### config.mk
export PLATFORM = ihp-sg13g2
export DESIGN_NAME = rotor_stepper
export DESIGN_NICKNAME = d
export VERILOG_FILES = /design/src/rtl/rotor_stepper.sv
export SDC_FILE = /design/constraint.sdc
export NUM_CORES = 1
export LEC_CHECK = 0
export BUFFER_PORTS_ARGS = -buffer_cell sg13g2_buf_2
export CORE_UTILIZATION = 25
export DETAILED_ROUTE_END_ITERATION = 8
export PLACE_DENSITY_LB_ADDON = 0.05
export SLEW_MARGIN = 20
export SYNTH_ARGS = -nofsm -noshare
export SYNTH_HDL_FRONTEND = slang
export SYNTH_SLANG_ARGS = --single-unit
### constraint.sdc
create_clock -name clk -period 3.15 [get_ports clk]
set_input_delay 0.1575 -clock clk [delete_from_list [all_inputs] [get_ports clk]]
set_output_delay 0.1575 -clock clk [all_outputs]
set_load 0.03 [all_outputs]
### src/rtl/rotor_stepper.sv
// Rotor position controller: accepts one keypress, steps rotors odometer-style, strobes result.
// Optional ROTOR_DOUBLE_STEP_EN selects the historical double-step anomaly on rotor 2.
module rotor_stepper #(
    parameter logic [4:0] NOTCH1 = 5'd16,
    parameter logic [4:0] NOTCH2 = 5'd4
) (
    input  logic       clk,
    input  logic       reset,
    input  logic       step_req,
    input  logic [4:0] letter_in,
    input  logic       load,
    input  logic [4:0] init1,
    input  logic [4:0] init2,
    input  logic [4:0] init3,
    output logic       busy,
    output logic       out_valid,
    output logic [4:0] letter_out,
    output logic [4:0] rotate1,
    output logic [4:0] rotate2,
    output logic [4:0] rotate3,
    output logic       bad_letter
);

    typedef enum logic [1:0] {StIdle, StStep, StOut} state_e;

    state_e     state_q, state_d;
    logic [4:0] rot1_q, rot1_d, rot2_q, rot2_d, rot3_q, rot3_d;
    logic [4:0] letter_q, letter_d;
    logic       bad_q, bad_d;
    logic       c1, at_notch2, step2, step3, letter_ok;

    function automatic logic [4:0] inc26(input logic [4:0] p);
        logic [5:0] s;
        s = {1'b0, p} + 6'd1;
        return (s >= 6'd26) ? 5'd0 : s[4:0];
    endfunction

    // Codes 26..31 fold back into 0..5 via 5-bit wrap of the subtraction.
    function automatic logic [4:0] norm26(input logic [4:0] v);
        return (v > 5'd25) ? (v - 5'd26) : v;
    endfunction

    assign c1        = (rot1_q == NOTCH1);
    assign at_notch2 = (rot2_q == NOTCH2);
    assign letter_ok = (letter_in != 5'd0) && (letter_in <= 5'd26);

`ifdef ROTOR_DOUBLE_STEP_EN
    assign step2 = c1 | at_notch2;
    assign step3 = at_notch2;
`else
    assign step2 = c1;
    assign step3 = c1 & at_notch2;
`endif

    always_comb begin
        state_d  = state_q;
        rot1_d   = rot1_q;
        rot2_d   = rot2_q;
        rot3_d   = rot3_q;
        letter_d = letter_q;
        bad_d    = 1'b0;
        if (load) begin
            rot1_d  = norm26(init1);
            rot2_d  = norm26(init2);
            rot3_d  = norm26(init3);
            state_d = StIdle;
        end else begin
            unique case (state_q)
                StIdle: begin
                    if (step_req) begin
                        if (letter_ok) begin
                            letter_d = letter_in;
                            state_d  = StStep;
                        end else begin
                            bad_d = 1'b1;
                        end
                    end
                end
                StStep: begin
                    rot1_d  = inc26(rot1_q);
                    rot2_d  = step2 ? inc26(rot2_q) : rot2_q;
                    rot3_d  = step3 ? inc26(rot3_q) : rot3_q;
                    state_d = StOut;
                end
                StOut:   state_d = StIdle;
                default: state_d = StIdle;
            endcase
        end
    end

    always_ff @(posedge clk or posedge reset) begin
        if (reset) begin
            state_q  <= StIdle;
            rot1_q   <= 5'd0;
            rot2_q   <= 5'd0;
            rot3_q   <= 5'd0;
            letter_q <= 5'd0;
            bad_q    <= 1'b0;
        end else begin
            state_q  <= state_d;
            rot1_q   <= rot1_d;
            rot2_q   <= rot2_d;
            rot3_q   <= rot3_d;
            letter_q <= letter_d;
            bad_q    <= bad_d;
        end
    end

    assign busy       = (state_q != StIdle);
    assign out_valid  = (state_q == StOut);
    assign letter_out = letter_q;
    assign rotate1    = rot1_q;
    assign rotate2    = rot2_q;
    assign rotate3    = rot3_q;
    assign bad_letter = bad_q;

endmodule

# Word-level counts from Yosys, hierarchy flattened
# Index checks and enable logic that the tools add are counted.
word_totals:
  input_bits: 24
  reg_bits: 23
  mem_bits_rw: 0
  n_memories: 0
  latchBits: 0
  romBits: 0
  elab_cells: 60
  output_inout_bits: 23
op_classes:
  n_reduce_logical: 11
  div: 0
  muxes: 22
  n_eq_ne: 6
  shift: 0
  mul: 0
  n_bitwise: 2
  n_lt_le_gt_ge: 7
  add_sub_neg: 6
ops:
  columns: ["operator", "count"]
  rows:
  - ["two-way mux 5 bit", 14]
  - ["adder 5 x 1 -> 6 bit (second input constant)", 3]
  - [">= comparator 6 x 5 -> 1 bit (second input constant)", 3]
  - ["> comparator 5 bit (second input constant)", 3]
  - ["subtractor 5 bit (second input constant)", 3]
  - ["nonzero test 2 bit", 4]
  - ["two-way mux 2 bit", 3]
  - ["!= test 3 bit (second input constant)", 2]
  - ["AND reduction 2 bit", 3]
  - ["equality test 5 x 3 -> 1 bit (second input constant)", 1]
  - ["equality test 5 bit (second input constant)", 1]
  - ["less-or-equal comparator 5 bit (second input constant)", 1]
  - ["nonzero test 5 bit", 1]
  - ["two-way mux 1 bit", 4]
  - ["one-hot mux 2 bit (2 select lines)", 1]
  - ["AND reduction 4 bit", 1]
  - ["equality test 2 x 1 -> 1 bit (second input constant)", 1]
  - ["equality test 2 bit (second input constant)", 1]
  - ["logical NOT 2 bit", 1]
  - ["AND 1 bit", 1]
  - ["logical AND 1 bit", 1]
  - ["inverter 1 bit", 1]

# Longest topological paths before layout
# Gate-level depths: netlist (run 1).
depth:
  ltp_word: 6
  ltp_mapped: 6

# Worst setup path after synthesis (run 1)
# OpenSTA, ideal clock, no wires.
synth_timing:
  kind: "register to register"
  from: "register rot1_q[1] (netlist: rotate1[1])"
  to: "register rot3_q[0] (netlist: rotate3[0])"
  setup_slack_ps: 1989
  setup_time_ps: 128
  period_less_slack_ps: 1161
  stages_incl_launch_ff: 7
  arrival_time_ps: 1033
  path_cell_list: "dfrbpq_1 nor3_2 and4_1 buf_4 and2_1 mux2_1 o21ai_1"
synth_between:
  elab_chain_cells: 4
synth_lines:
  columns: ["item", "line", "source"]
  rows:
  - ["from (decl)", "27", "logic [4:0] rot1_q, rot1_d, rot2_q, rot2_d, rot3_q, rot3_d;"]
  - ["from (signal assigned)", "101", "rot1_q <= rot1_d;"]
  - ["equality test 5 bit", "43", "assign c1 = (rot1_q == NOTCH1);"]
  - ["AND 1 bit", "52", "assign step3 = c1 & at_notch2;"]
  - ["nonzero test 2 bit (no line)", null, null]
  - ["AND reduction 2 bit (no line)", null, null]
  - ["to (signal assigned)", "103", "rot3_q <= rot3_d;"]
  - ["to (decl)", "27", null]
# No other way between the ends.
# A chain may end at the register's enable or synchronous reset.

# Worst setup path after layout (run 1)
layout_timing:
  from: "register rot1_q[0] (netlist: rotate1[0])"
  to: "register rot3_q[0] (netlist: rotate3[0])"
# Same word-level chain as after synthesis.

==> impl_metrics.toml, run 1 <==
[placed_design]
dp_hpwl_mm = 4.732
place_ws_ns = 1.985
place_congestion = 0.4969
placed_cell_area_um2 = 3065
portBuffers = 46

[final_layout]
syn_to_final_growth_pct = 20.03
mostFrequentLayoutCell = "buf_2"
stdcell_area_um2 = 3143
drive_above_1_share = 0.2292
most-common-layout-cells = "buf_2 (46), o21ai_1 (31), dfrbpq_1 (23)"
nets = 265
diodes = 0

[detailed_routing]
firstDrtPassIters = 4
dr_wl_metal3_mm = 2.595
ant_nets = 0
routed-wl-metal4_um = 68
drc = 0
drt-metal2-wl_mm = 3.216
wire_per_inst_um = 24.50
topRoutingLayerUsed = "Metal4"
drt_wl_total_mm = 5.880
via_count = 1439
viasPerCell = 5.996
drtIter0Drc = 90

[yosys]
yosysWarningCount = 1
ys_ff_latch = 23
netlist_area_um2 = 2618
synthTopCellsByArea = "dfrbpq_1 (43%), o21ai_1 (11%), a21oi_1 (5.9%), nand2_1 (5.3%), mux2_1 (4.2%)"
syn_inst = 183
syn_nets = 207
postSynthAreaPerCell_um2 = 14.31
yosys.area.top_type = "dfrbpq_1"
synth_top_area_share = 0.4304
synthFlopType = "dfrbpq_1"
yosysSeqAreaShare = 0.4304
synth_cell_types = 26

[timing]
fanout_violations = 0
max_freq_mhz = 836.4
rsz0062_at_grt = "no"
post-route-min-period_ns = 1.196
hold_viol = 0
finalMaxSlewViolations = 0
slew_headroom = 0.8725
setup_ws_ns = 1.954
finalSetupTns_ns = 0
setup_viol = 0
hold_slack_ns = 0.1284
tightest_slew_ns = 0.3197
period_share = 0.3796
skew_ns = 0.005094

[worst_setup_path]
crit_path_top_delay_cell = "and4_1"
cpPeakStageDelay_ns = 0.27
critPathTopFamily = "simple AND/OR/NAND/NOR gates"
worst-path-buf-inv = 0
crit_chain = "nor3_2 > and4_1 > and2_1 > mux2_1 > o21ai_1"
startpoint_type = "register"
crit_type = "reg2reg"
required_ns = 3.22
cp_max_fo = 7
critPathCaptureType = "register"
cp.arrival_ns = 1.26

[die]
io_pins = 47
dieArea_um2 = 18860
tap_cells = 0
initial_utilization = 0.2618
std_cell_rows = 26
coreArea_um2 = 10000
die_h_um = 137.3
die_x_um = 137.3

[pwr]
switching_share = 0.2601
p_seq_frac = 0.614
ir_drop_mv = 1.701
p_int_mw = 0.5682
switchingPower_mw = 0.1999
p_per_area_nw_per_um2 = 244.6
total_leakage_power_nw = 436.0
pwr-share-clk = 0.165
p_total_mw = 0.7685
combPwrFrac = 0.221

[clock_network]
ctsLongestPathBuffers = 2
cts_sinks = 23
cts_resized = 0
h-tree-depth = 2
path_clk_slew_ns = 0.05
clk_latency_ns = 0.20
cts_hold_buffers = 0
cts_made_buffers = 5
cts_setup_buffers = 0
cts_tree = "built"
root_buffer = "buf_4"

[global_routing]
grt_pass1_vias = 1484
grt_max_degree = 9
antenna_found_initial = 0
grt-ovfl-total = 0
grt_pass1_wl_mm = 9.388
track_usage = 0.04381

[job]
drv_cap = 0

[min_path]
hold_path_class = "in2reg"

[outcome]
run_status = "finished clean"
## cell type report
| cell class | instances | area (µm²) |
|---|---|---|
| clock inverters | 1 | 5.443 |
| repair buffers | 55 | 482.6 |
| clock buffers | 5 | 72.58 |
| multi-input cells | 144 | 1390 |
| flip-flops and latches | 23 | 1127 |
| inverters | 12 | 65.32 |
| fillers | 702 | 6858 |
## metal layers
layer | global-route usage | vias to the layer above
Metal2 | 0.1112 | 636
Metal3 | 0.06925 | 17
Metal4 | 0 | 0
Metal5 | 0 | -
Metal1 | - | 786
## synth_stat cells, types with 3 or more instances
cell      count
o21ai_1      31
dfrbpq_1     23
nand2_1      19
a21oi_1      17
inv_1        12
nor2_1       12
nor3_1       11
and2_1        8
nand3_1       7
a22oi_1       6
mux2_1        6
nor2b_1       6
a21o_1        4
buf_1         3
nand4_1       3
## state kept, by name, summed over array words and instances, names as in the netlist
register / flops
bad_letter: 1
rotate1: 5
state_q: 2
letter_out: 5
rotate2: 5
rotate3: 5
## worst paths after layout
| check | slack, ns | endpoint | from | depth (start not counted) |
|---|---|---|---|---|
| max in group asynchronous | 2.42 | bad_letter | reset | 4 |
| hold / removal | 0.13 | rotate2[0] | init2[0] | 3 |
| hold reg to reg | 0.32 | letter_out[1] | letter_out[1] | 1 |
| setup reg to reg | 1.95 | rotate3[0] | rotate1[0] | 5 |
| min in group asynchronous | 0.28 | rotate3[3] | reset | 2 |
| setup / recovery | 1.95 | rotate3[0] | rotate1[0] | 5 |
## cells by family after synthesis
family	Yosys count	share of synthesized area
buffers and inverters	16	0.03881
AOI/OAI and AO/OA	61	0.2272
muxes	7	0.04921
and+or+nand+nor	76	0.2544
DFF	23	0.4304
## worst reg2reg max path, stage by stage, from the launching register on
cell	delay, ns
dfrbpq_1	0.24
nor3_2	0.17
and4_1	0.27
and2_1	0.14
mux2_1	0.17
o21ai_1	0.07
## stage by stage
stage               instances    util
floorplan                 183       -
global placement          234  0.3064
detailed placement        234  0.3064
CTS                       240  0.3142
global route              240  0.3142
finish                    240  0.3142
## power by group through the flow
stage                     sequential (mW)  clock (mW)  combinational (mW)
after floorplan                     0.507           0              0.0704
after global placement              0.476           0               0.172
after detailed placement            0.477           0               0.171
after CTS                           0.472       0.132               0.172
after global routing                0.477       0.145               0.186
final                               0.472       0.127               0.170
Power figures use the tool's default switching activity.
==> run 2: changes to the inputs <==
- clock period: 3.15 -> 1.2 ns (I/O delays scaled with it)
==> run 2 against run 1 <==
- utilization is 0.45 points higher
- sequential cell count stayed put
- sequential share of layout area is 0.51 points lower
- maximum frequency is 11% higher
- clock-buffer cell count stayed put
- register-to-register slack worse by 1.8 ns
- combinational power grew to 2.7 times the previous value
- routed wire length is 1.1% higher
- sequential power grew to 2.6 times the previous value
- via count is 0.76% higher
- critical endpoint is now rotate2[1]
- highest routed layer unchanged
==> impl_metrics.toml, run 2 (synthesis gave the netlist of run 1 again) <==
[worst_setup_path]
critPathCaptureType = "register"
cp_max_fo = 4
worst-r2r-setup-slack_ns = 0.13
cp.arrival_ns = 1.15
required_ns = 1.27
timing.rr.start = "state_q[0]"
reg2reg_to = "rotate2[1]"
crit_type = "reg2reg"
reg2regPathDepth = 6
startpoint_type = "register"

[placed_design]
placed_cells = 240
portBuffers = 46
placed_cell_area_um2 = 3108
dp_hpwl_mm = 4.830
place_congestion = 0.4988

[timing]
rsz0062_at_grt = "no"
finalSetupTns_ns = 0
hold_viol = 0
fanout_violations = 0
period_share = 0.8944
tightest_slew_ns = 0.2509
slew_headroom = 0.8999
max_freq_mhz = 931.8
post-route-min-period_ns = 1.073
setup_viol = 0
finalMaxSlewViolations = 0
skew_ns = 0.007375

[clock_network]
cts_tree = "built"
cts_hold_buffers = 0
clk_latency_ns = 0.19
ctsLongestPathBuffers = 2
root_buffer = "buf_4"
cts_setup_buffers = 0
path_clk_slew_ns = 0.05
cts_made_buffers = 5
cts_sinks = 23
h-tree-depth = 2

[detailed_routing]
viasPerCell = 5.894
dr_wl_metal3_mm = 2.667
drc = 0
wire_per_inst_um = 24.16
via_count = 1450
ant_nets = 0
drt_wl_total_mm = 5.943
drt-metal2-wl_mm = 3.180
routed-wl-metal4_um = 95
firstDrtPassIters = 4
drtIter0Drc = 104

[die]
std_cell_rows = 26
die_x_um = 137.3
dieArea_um2 = 18860
die_h_um = 137.3
initial_utilization = 0.2618
coreArea_um2 = 10000
tap_cells = 0
io_pins = 47

[pwr]
p_per_area_nw_per_um2 = 635.6
total_leakage_power_nw = 434.3
ir_drop_mv = 5.291

[final_layout]
mostFrequentLayoutCell = "buf_2"
drive_above_1_share = 0.2276
nFillCells = 693
instances_no_fill = 246
diodes = 0
nets = 271
seq_area_um2 = 1127
syn_to_final_growth_pct = 21.76
stdcell_area_um2 = 3188
most-common-layout-cells = "buf_2 (47), o21ai_1 (31), dfrbpq_1 (23)"
multi_input_area_um2 = 1390

[global_routing]
antenna_found_initial = 0
grt-ovfl-total = 0
grt_pass1_vias = 1483
grt_pass1_wl_mm = 9.388
track_usage = 0.04370
grt_max_degree = 9

[min_path]
min_to = "rotate2[0]"
min_from = "init2[0]"
hold_depth = 3
hold_path_class = "in2reg"

[job]
drv_cap = 0

[outcome]
run_status = "finished clean"
==> run 2: worst max-delay path by stage <==
stage | from | endpoint
after floorplan | rotate1[1] | rotate3[0]
after global placement | rotate1[0] | rotate2[1]
after detailed placement | state_q[0] | rotate3[0]
after CTS | state_q[0] | rotate3[0]
after global routing | state_q[0] | rotate2[3]
final | state_q[0] | rotate2[1]
==> run 2: cell type report <==
| type | count | area share |
|---|---|---|
| sequential | 23 | 0.3534 |
| clock buffer | 5 | 0.02277 |
| timing repair buffer | 61 | 0.1656 |
| multi-input combinational | 144 | 0.4360 |
| inverter | 12 | 0.02049 |
| clock inverter | 1 | 0.001707 |
==> run 2: what timing repair did <==
| item | 4_1_cts | 5_1_grt |
|---|---|---|
| gates resized for setup | 0 | 1 |
| hold endpoints to repair | 0 | 0 |
| setup endpoints to repair | 0 | 1 |
==> run 2: through the flow <==
step / utilization / worst slack (ns) / hold slack, ns / power [mW]
after floorplan: - / 0.03920 / 0.1594 / 1.517
after global placement: 0.3108 / 0.1619 / 0.2367 / 1.705
after detailed placement: 0.3108 / 0.1373 / 0.2438 / 1.708
after CTS: 0.3186 / 0.1193 / 0.02937 / 2.045
after global routing: 0.3188 / 0.005562 / 0.02513 / 2.124
final: 0.3188 / 0.1268 / 0.03152 / 2.026
==> run 2: per-layer routing <==
| metal | part of all wire | global-route usage |
|---|---|---|
| Metal2 | 0.54 | 0.1114 |
| Metal3 | 0.45 | 0.06870 |
| Metal4 | 0.016 | 0 |
| Metal5 | 0 | 0 |
==> run 2: worst max-delay path: stages, from the launching register on <==
cell	delay [ns]
dfrbpq_1	0.21
nor2b_2	0.15
and4_1	0.22
buf_1	0.13
nand3_1	0.08
and2_1	0.09
a22oi_1	0.07
==> run 2: power breakdown <==
part / total [mW] / switching, mW / internal, mW
registers: 1.22 / 0.0669 / 1.16
logic: 0.467 / 0.283 / 0.184
clock network: 0.337 / 0.180 / 0.157
==> run 3: changes to the inputs <==
==> constraint.sdc (replaced) <==
create_clock -name clk -period 1.2 [get_ports clk]
set_input_delay 0.12 -clock clk [delete_from_list [all_inputs] [get_ports clk]]
set_output_delay 0.12 -clock clk [all_outputs]
set_load 0.03 [all_outputs]
==> run 3 against run 2 <==
- sequential share of layout area decreased by 0.12 points
- setup slack worse by 0.017 ns
- clock-buffer cell count is the same
- non-clock buffer count up 1
- worst hold slack better by 0.058 ns
- sequential power is essentially flat
- clock skew about the same
- design area increased by 0.34%
- maximum frequency shrank 1.6%
- register-to-register slack lost 0.02 ns
- critical endpoint is now rotate3[0]
- largest cell class unchanged
- largest power group unchanged
==> impl_metrics.toml, run 3 (synthesis gave the netlist of run 1 again) <==
[die]
die_h_um = 137.3
die_x_um = 137.3
initial_utilization = 0.2618
std_cell_rows = 26
coreArea_um2 = 10000
io_pins = 47
dieArea_um2 = 18860
tap_cells = 0

[outcome]
run_status = "finished clean"

[detailed_routing]
routed-wl-metal4_um = 76
drc = 0
viasPerCell = 5.899
firstDrtPassIters = 4
drtIter0Drc = 102
via_count = 1457
ant_nets = 0
dr_wl_metal3_mm = 2.663
drt_wl_total_mm = 6.092
wire_per_inst_um = 24.66
drt-metal2-wl_mm = 3.352

[global_routing]
track_usage = 0.04512
grt_pass1_vias = 1497
grt_max_degree = 9
grt-ovfl-total = 0
antenna_found_initial = 0
grt_pass1_wl_mm = 9.763

[pwr]
pwr-share-clk = 0.164
combPwrFrac = 0.231
p_per_area_nw_per_um2 = 633.4
p_int_mw = 1.497
switching_share = 0.2608
p_total_mw = 2.026
p_seq_frac = 0.605
ir_drop_mv = 3.402
total_leakage_power_nw = 434.6
switchingPower_mw = 0.5284

[worst_setup_path]
cpPeakStageDelay_ns = 0.24
reg2regPathDepth = 5
cp_max_fo = 4
worst-r2r-setup-slack_ns = 0.11
crit_chain = "nor3_2 > and4_2 > and2_1 > mux2_1 > o21ai_1"
timing.rr.start = "rotate1[0]"
worst-path-buf-inv = 0
crit_path_top_delay_cell = "and4_2"
required_ns = 1.27
startpoint_type = "register"
crit_type = "reg2reg"
cp.arrival_ns = 1.16
critPathTopFamily = "simple AND/OR/NAND/NOR gates"
critPathCaptureType = "register"
reg2reg_to = "rotate3[0]"

[placed_design]
placed_cells = 241
portBuffers = 46
place_congestion = 0.4970
dp_hpwl_mm = 4.920

[final_layout]
most-common-layout-cells = "buf_2 (48), o21ai_1 (31), dfrbpq_1 (23)"
final_util = 0.3198
diodes = 0
multi_input_area_um2 = 1392
seq_area_um2 = 1127
nFillCells = 699
syn_to_final_growth_pct = 22.18
nets = 272
instances_no_fill = 247
mostFrequentLayoutCell = "buf_2"
drive_above_1_share = 0.2348

[clock_network]
h-tree-depth = 2
cts_tree = "built"
ctsLongestPathBuffers = 2
clk_latency_ns = 0.19
path_clk_slew_ns = 0.05
root_buffer = "buf_4"
cts_made_buffers = 5
cts_sinks = 23
cts_hold_buffers = 0
cts_setup_buffers = 0

[min_path]
min_to = "rotate2[0]"
min_from = "init2[0]"
hold_path_class = "in2reg"
hold_depth = 3

[timing]
skew_ns = 0.007555
fanout_violations = 0
period_share = 0.9089
tightest_slew_ns = 0.2521
max_freq_mhz = 916.8
setup_viol = 0
finalSetupTns_ns = 0
hold_slack_ns = 0.08908
rsz0062_at_grt = "no"
hold_viol = 0
finalMaxSlewViolations = 0
slew_headroom = 0.8994
post-route-min-period_ns = 1.091

[job]
drv_cap = 0
[run 3: what timing repair did]
action | in CTS | in global routing
hold endpoints to repair | 0 | 0
resized for setup | 0 | 1
setup endpoints to repair | 0 | 2
[run 3: area by class of cell]
class,instances,share of cell area
inverters,12,0.02042
multi-input cells,144,0.4351
clock buffers,5,0.02269
clock inverters,1,0.001702
flip-flops and latches,23,0.3522
repair buffers,62,0.1679
[run 3: worst min-delay path, stage by stage]
cell and delay (ns):
buf_2 0.06, nand2_1 0.03, o21ai_1 0.04
[run 3: layer usage]
layer   GRT usage  vias to the layer above  share of wire
Metal1          -                      798              -
Metal5          0                        -              0
Metal2     0.1141                      636           0.55
Metal3    0.07164                       23           0.44
Metal4          0                        0          0.012
[run 3: worst max-delay path by stage]
stage / start / end / slack [ns] / cells after the start
detailed placement: rotate1[0] / rotate2[4] / 0.12 / 6
CTS: rotate1[0] / rotate3[0] / 0.1 / 5
finish: rotate1[0] / rotate3[0] / 0.11 / 5
floorplan: rotate1[1] / rotate3[0] / 0.04 / 6
global placement: rotate1[0] / rotate2[3] / 0.16 / 6
global route: rotate1[0] / rotate2[3] / 0.003 / 6
[run 3: per-stage QoR]
stage / setup slack [ns] / instance area [µm²]
final: 0.1093 / 3199
after global routing: 0.003326 / 3199
after CTS: 0.09573 / 3197
after detailed placement: 0.1212 / 3119
after global placement: 0.1598 / 3119
after floorplan: 0.03920 / 2618
[run 3: power groups by stage]
stage | combinational, mW | clock, mW | sequential [mW]
finish | 0.468 | 0.333 | 1.23
global route | 0.516 | 0.376 | 1.24
global placement | 0.470 | 0 | 1.24
detailed placement | 0.473 | 0 | 1.24
floorplan | 0.185 | 0 | 1.33
CTS | 0.475 | 0.349 | 1.23
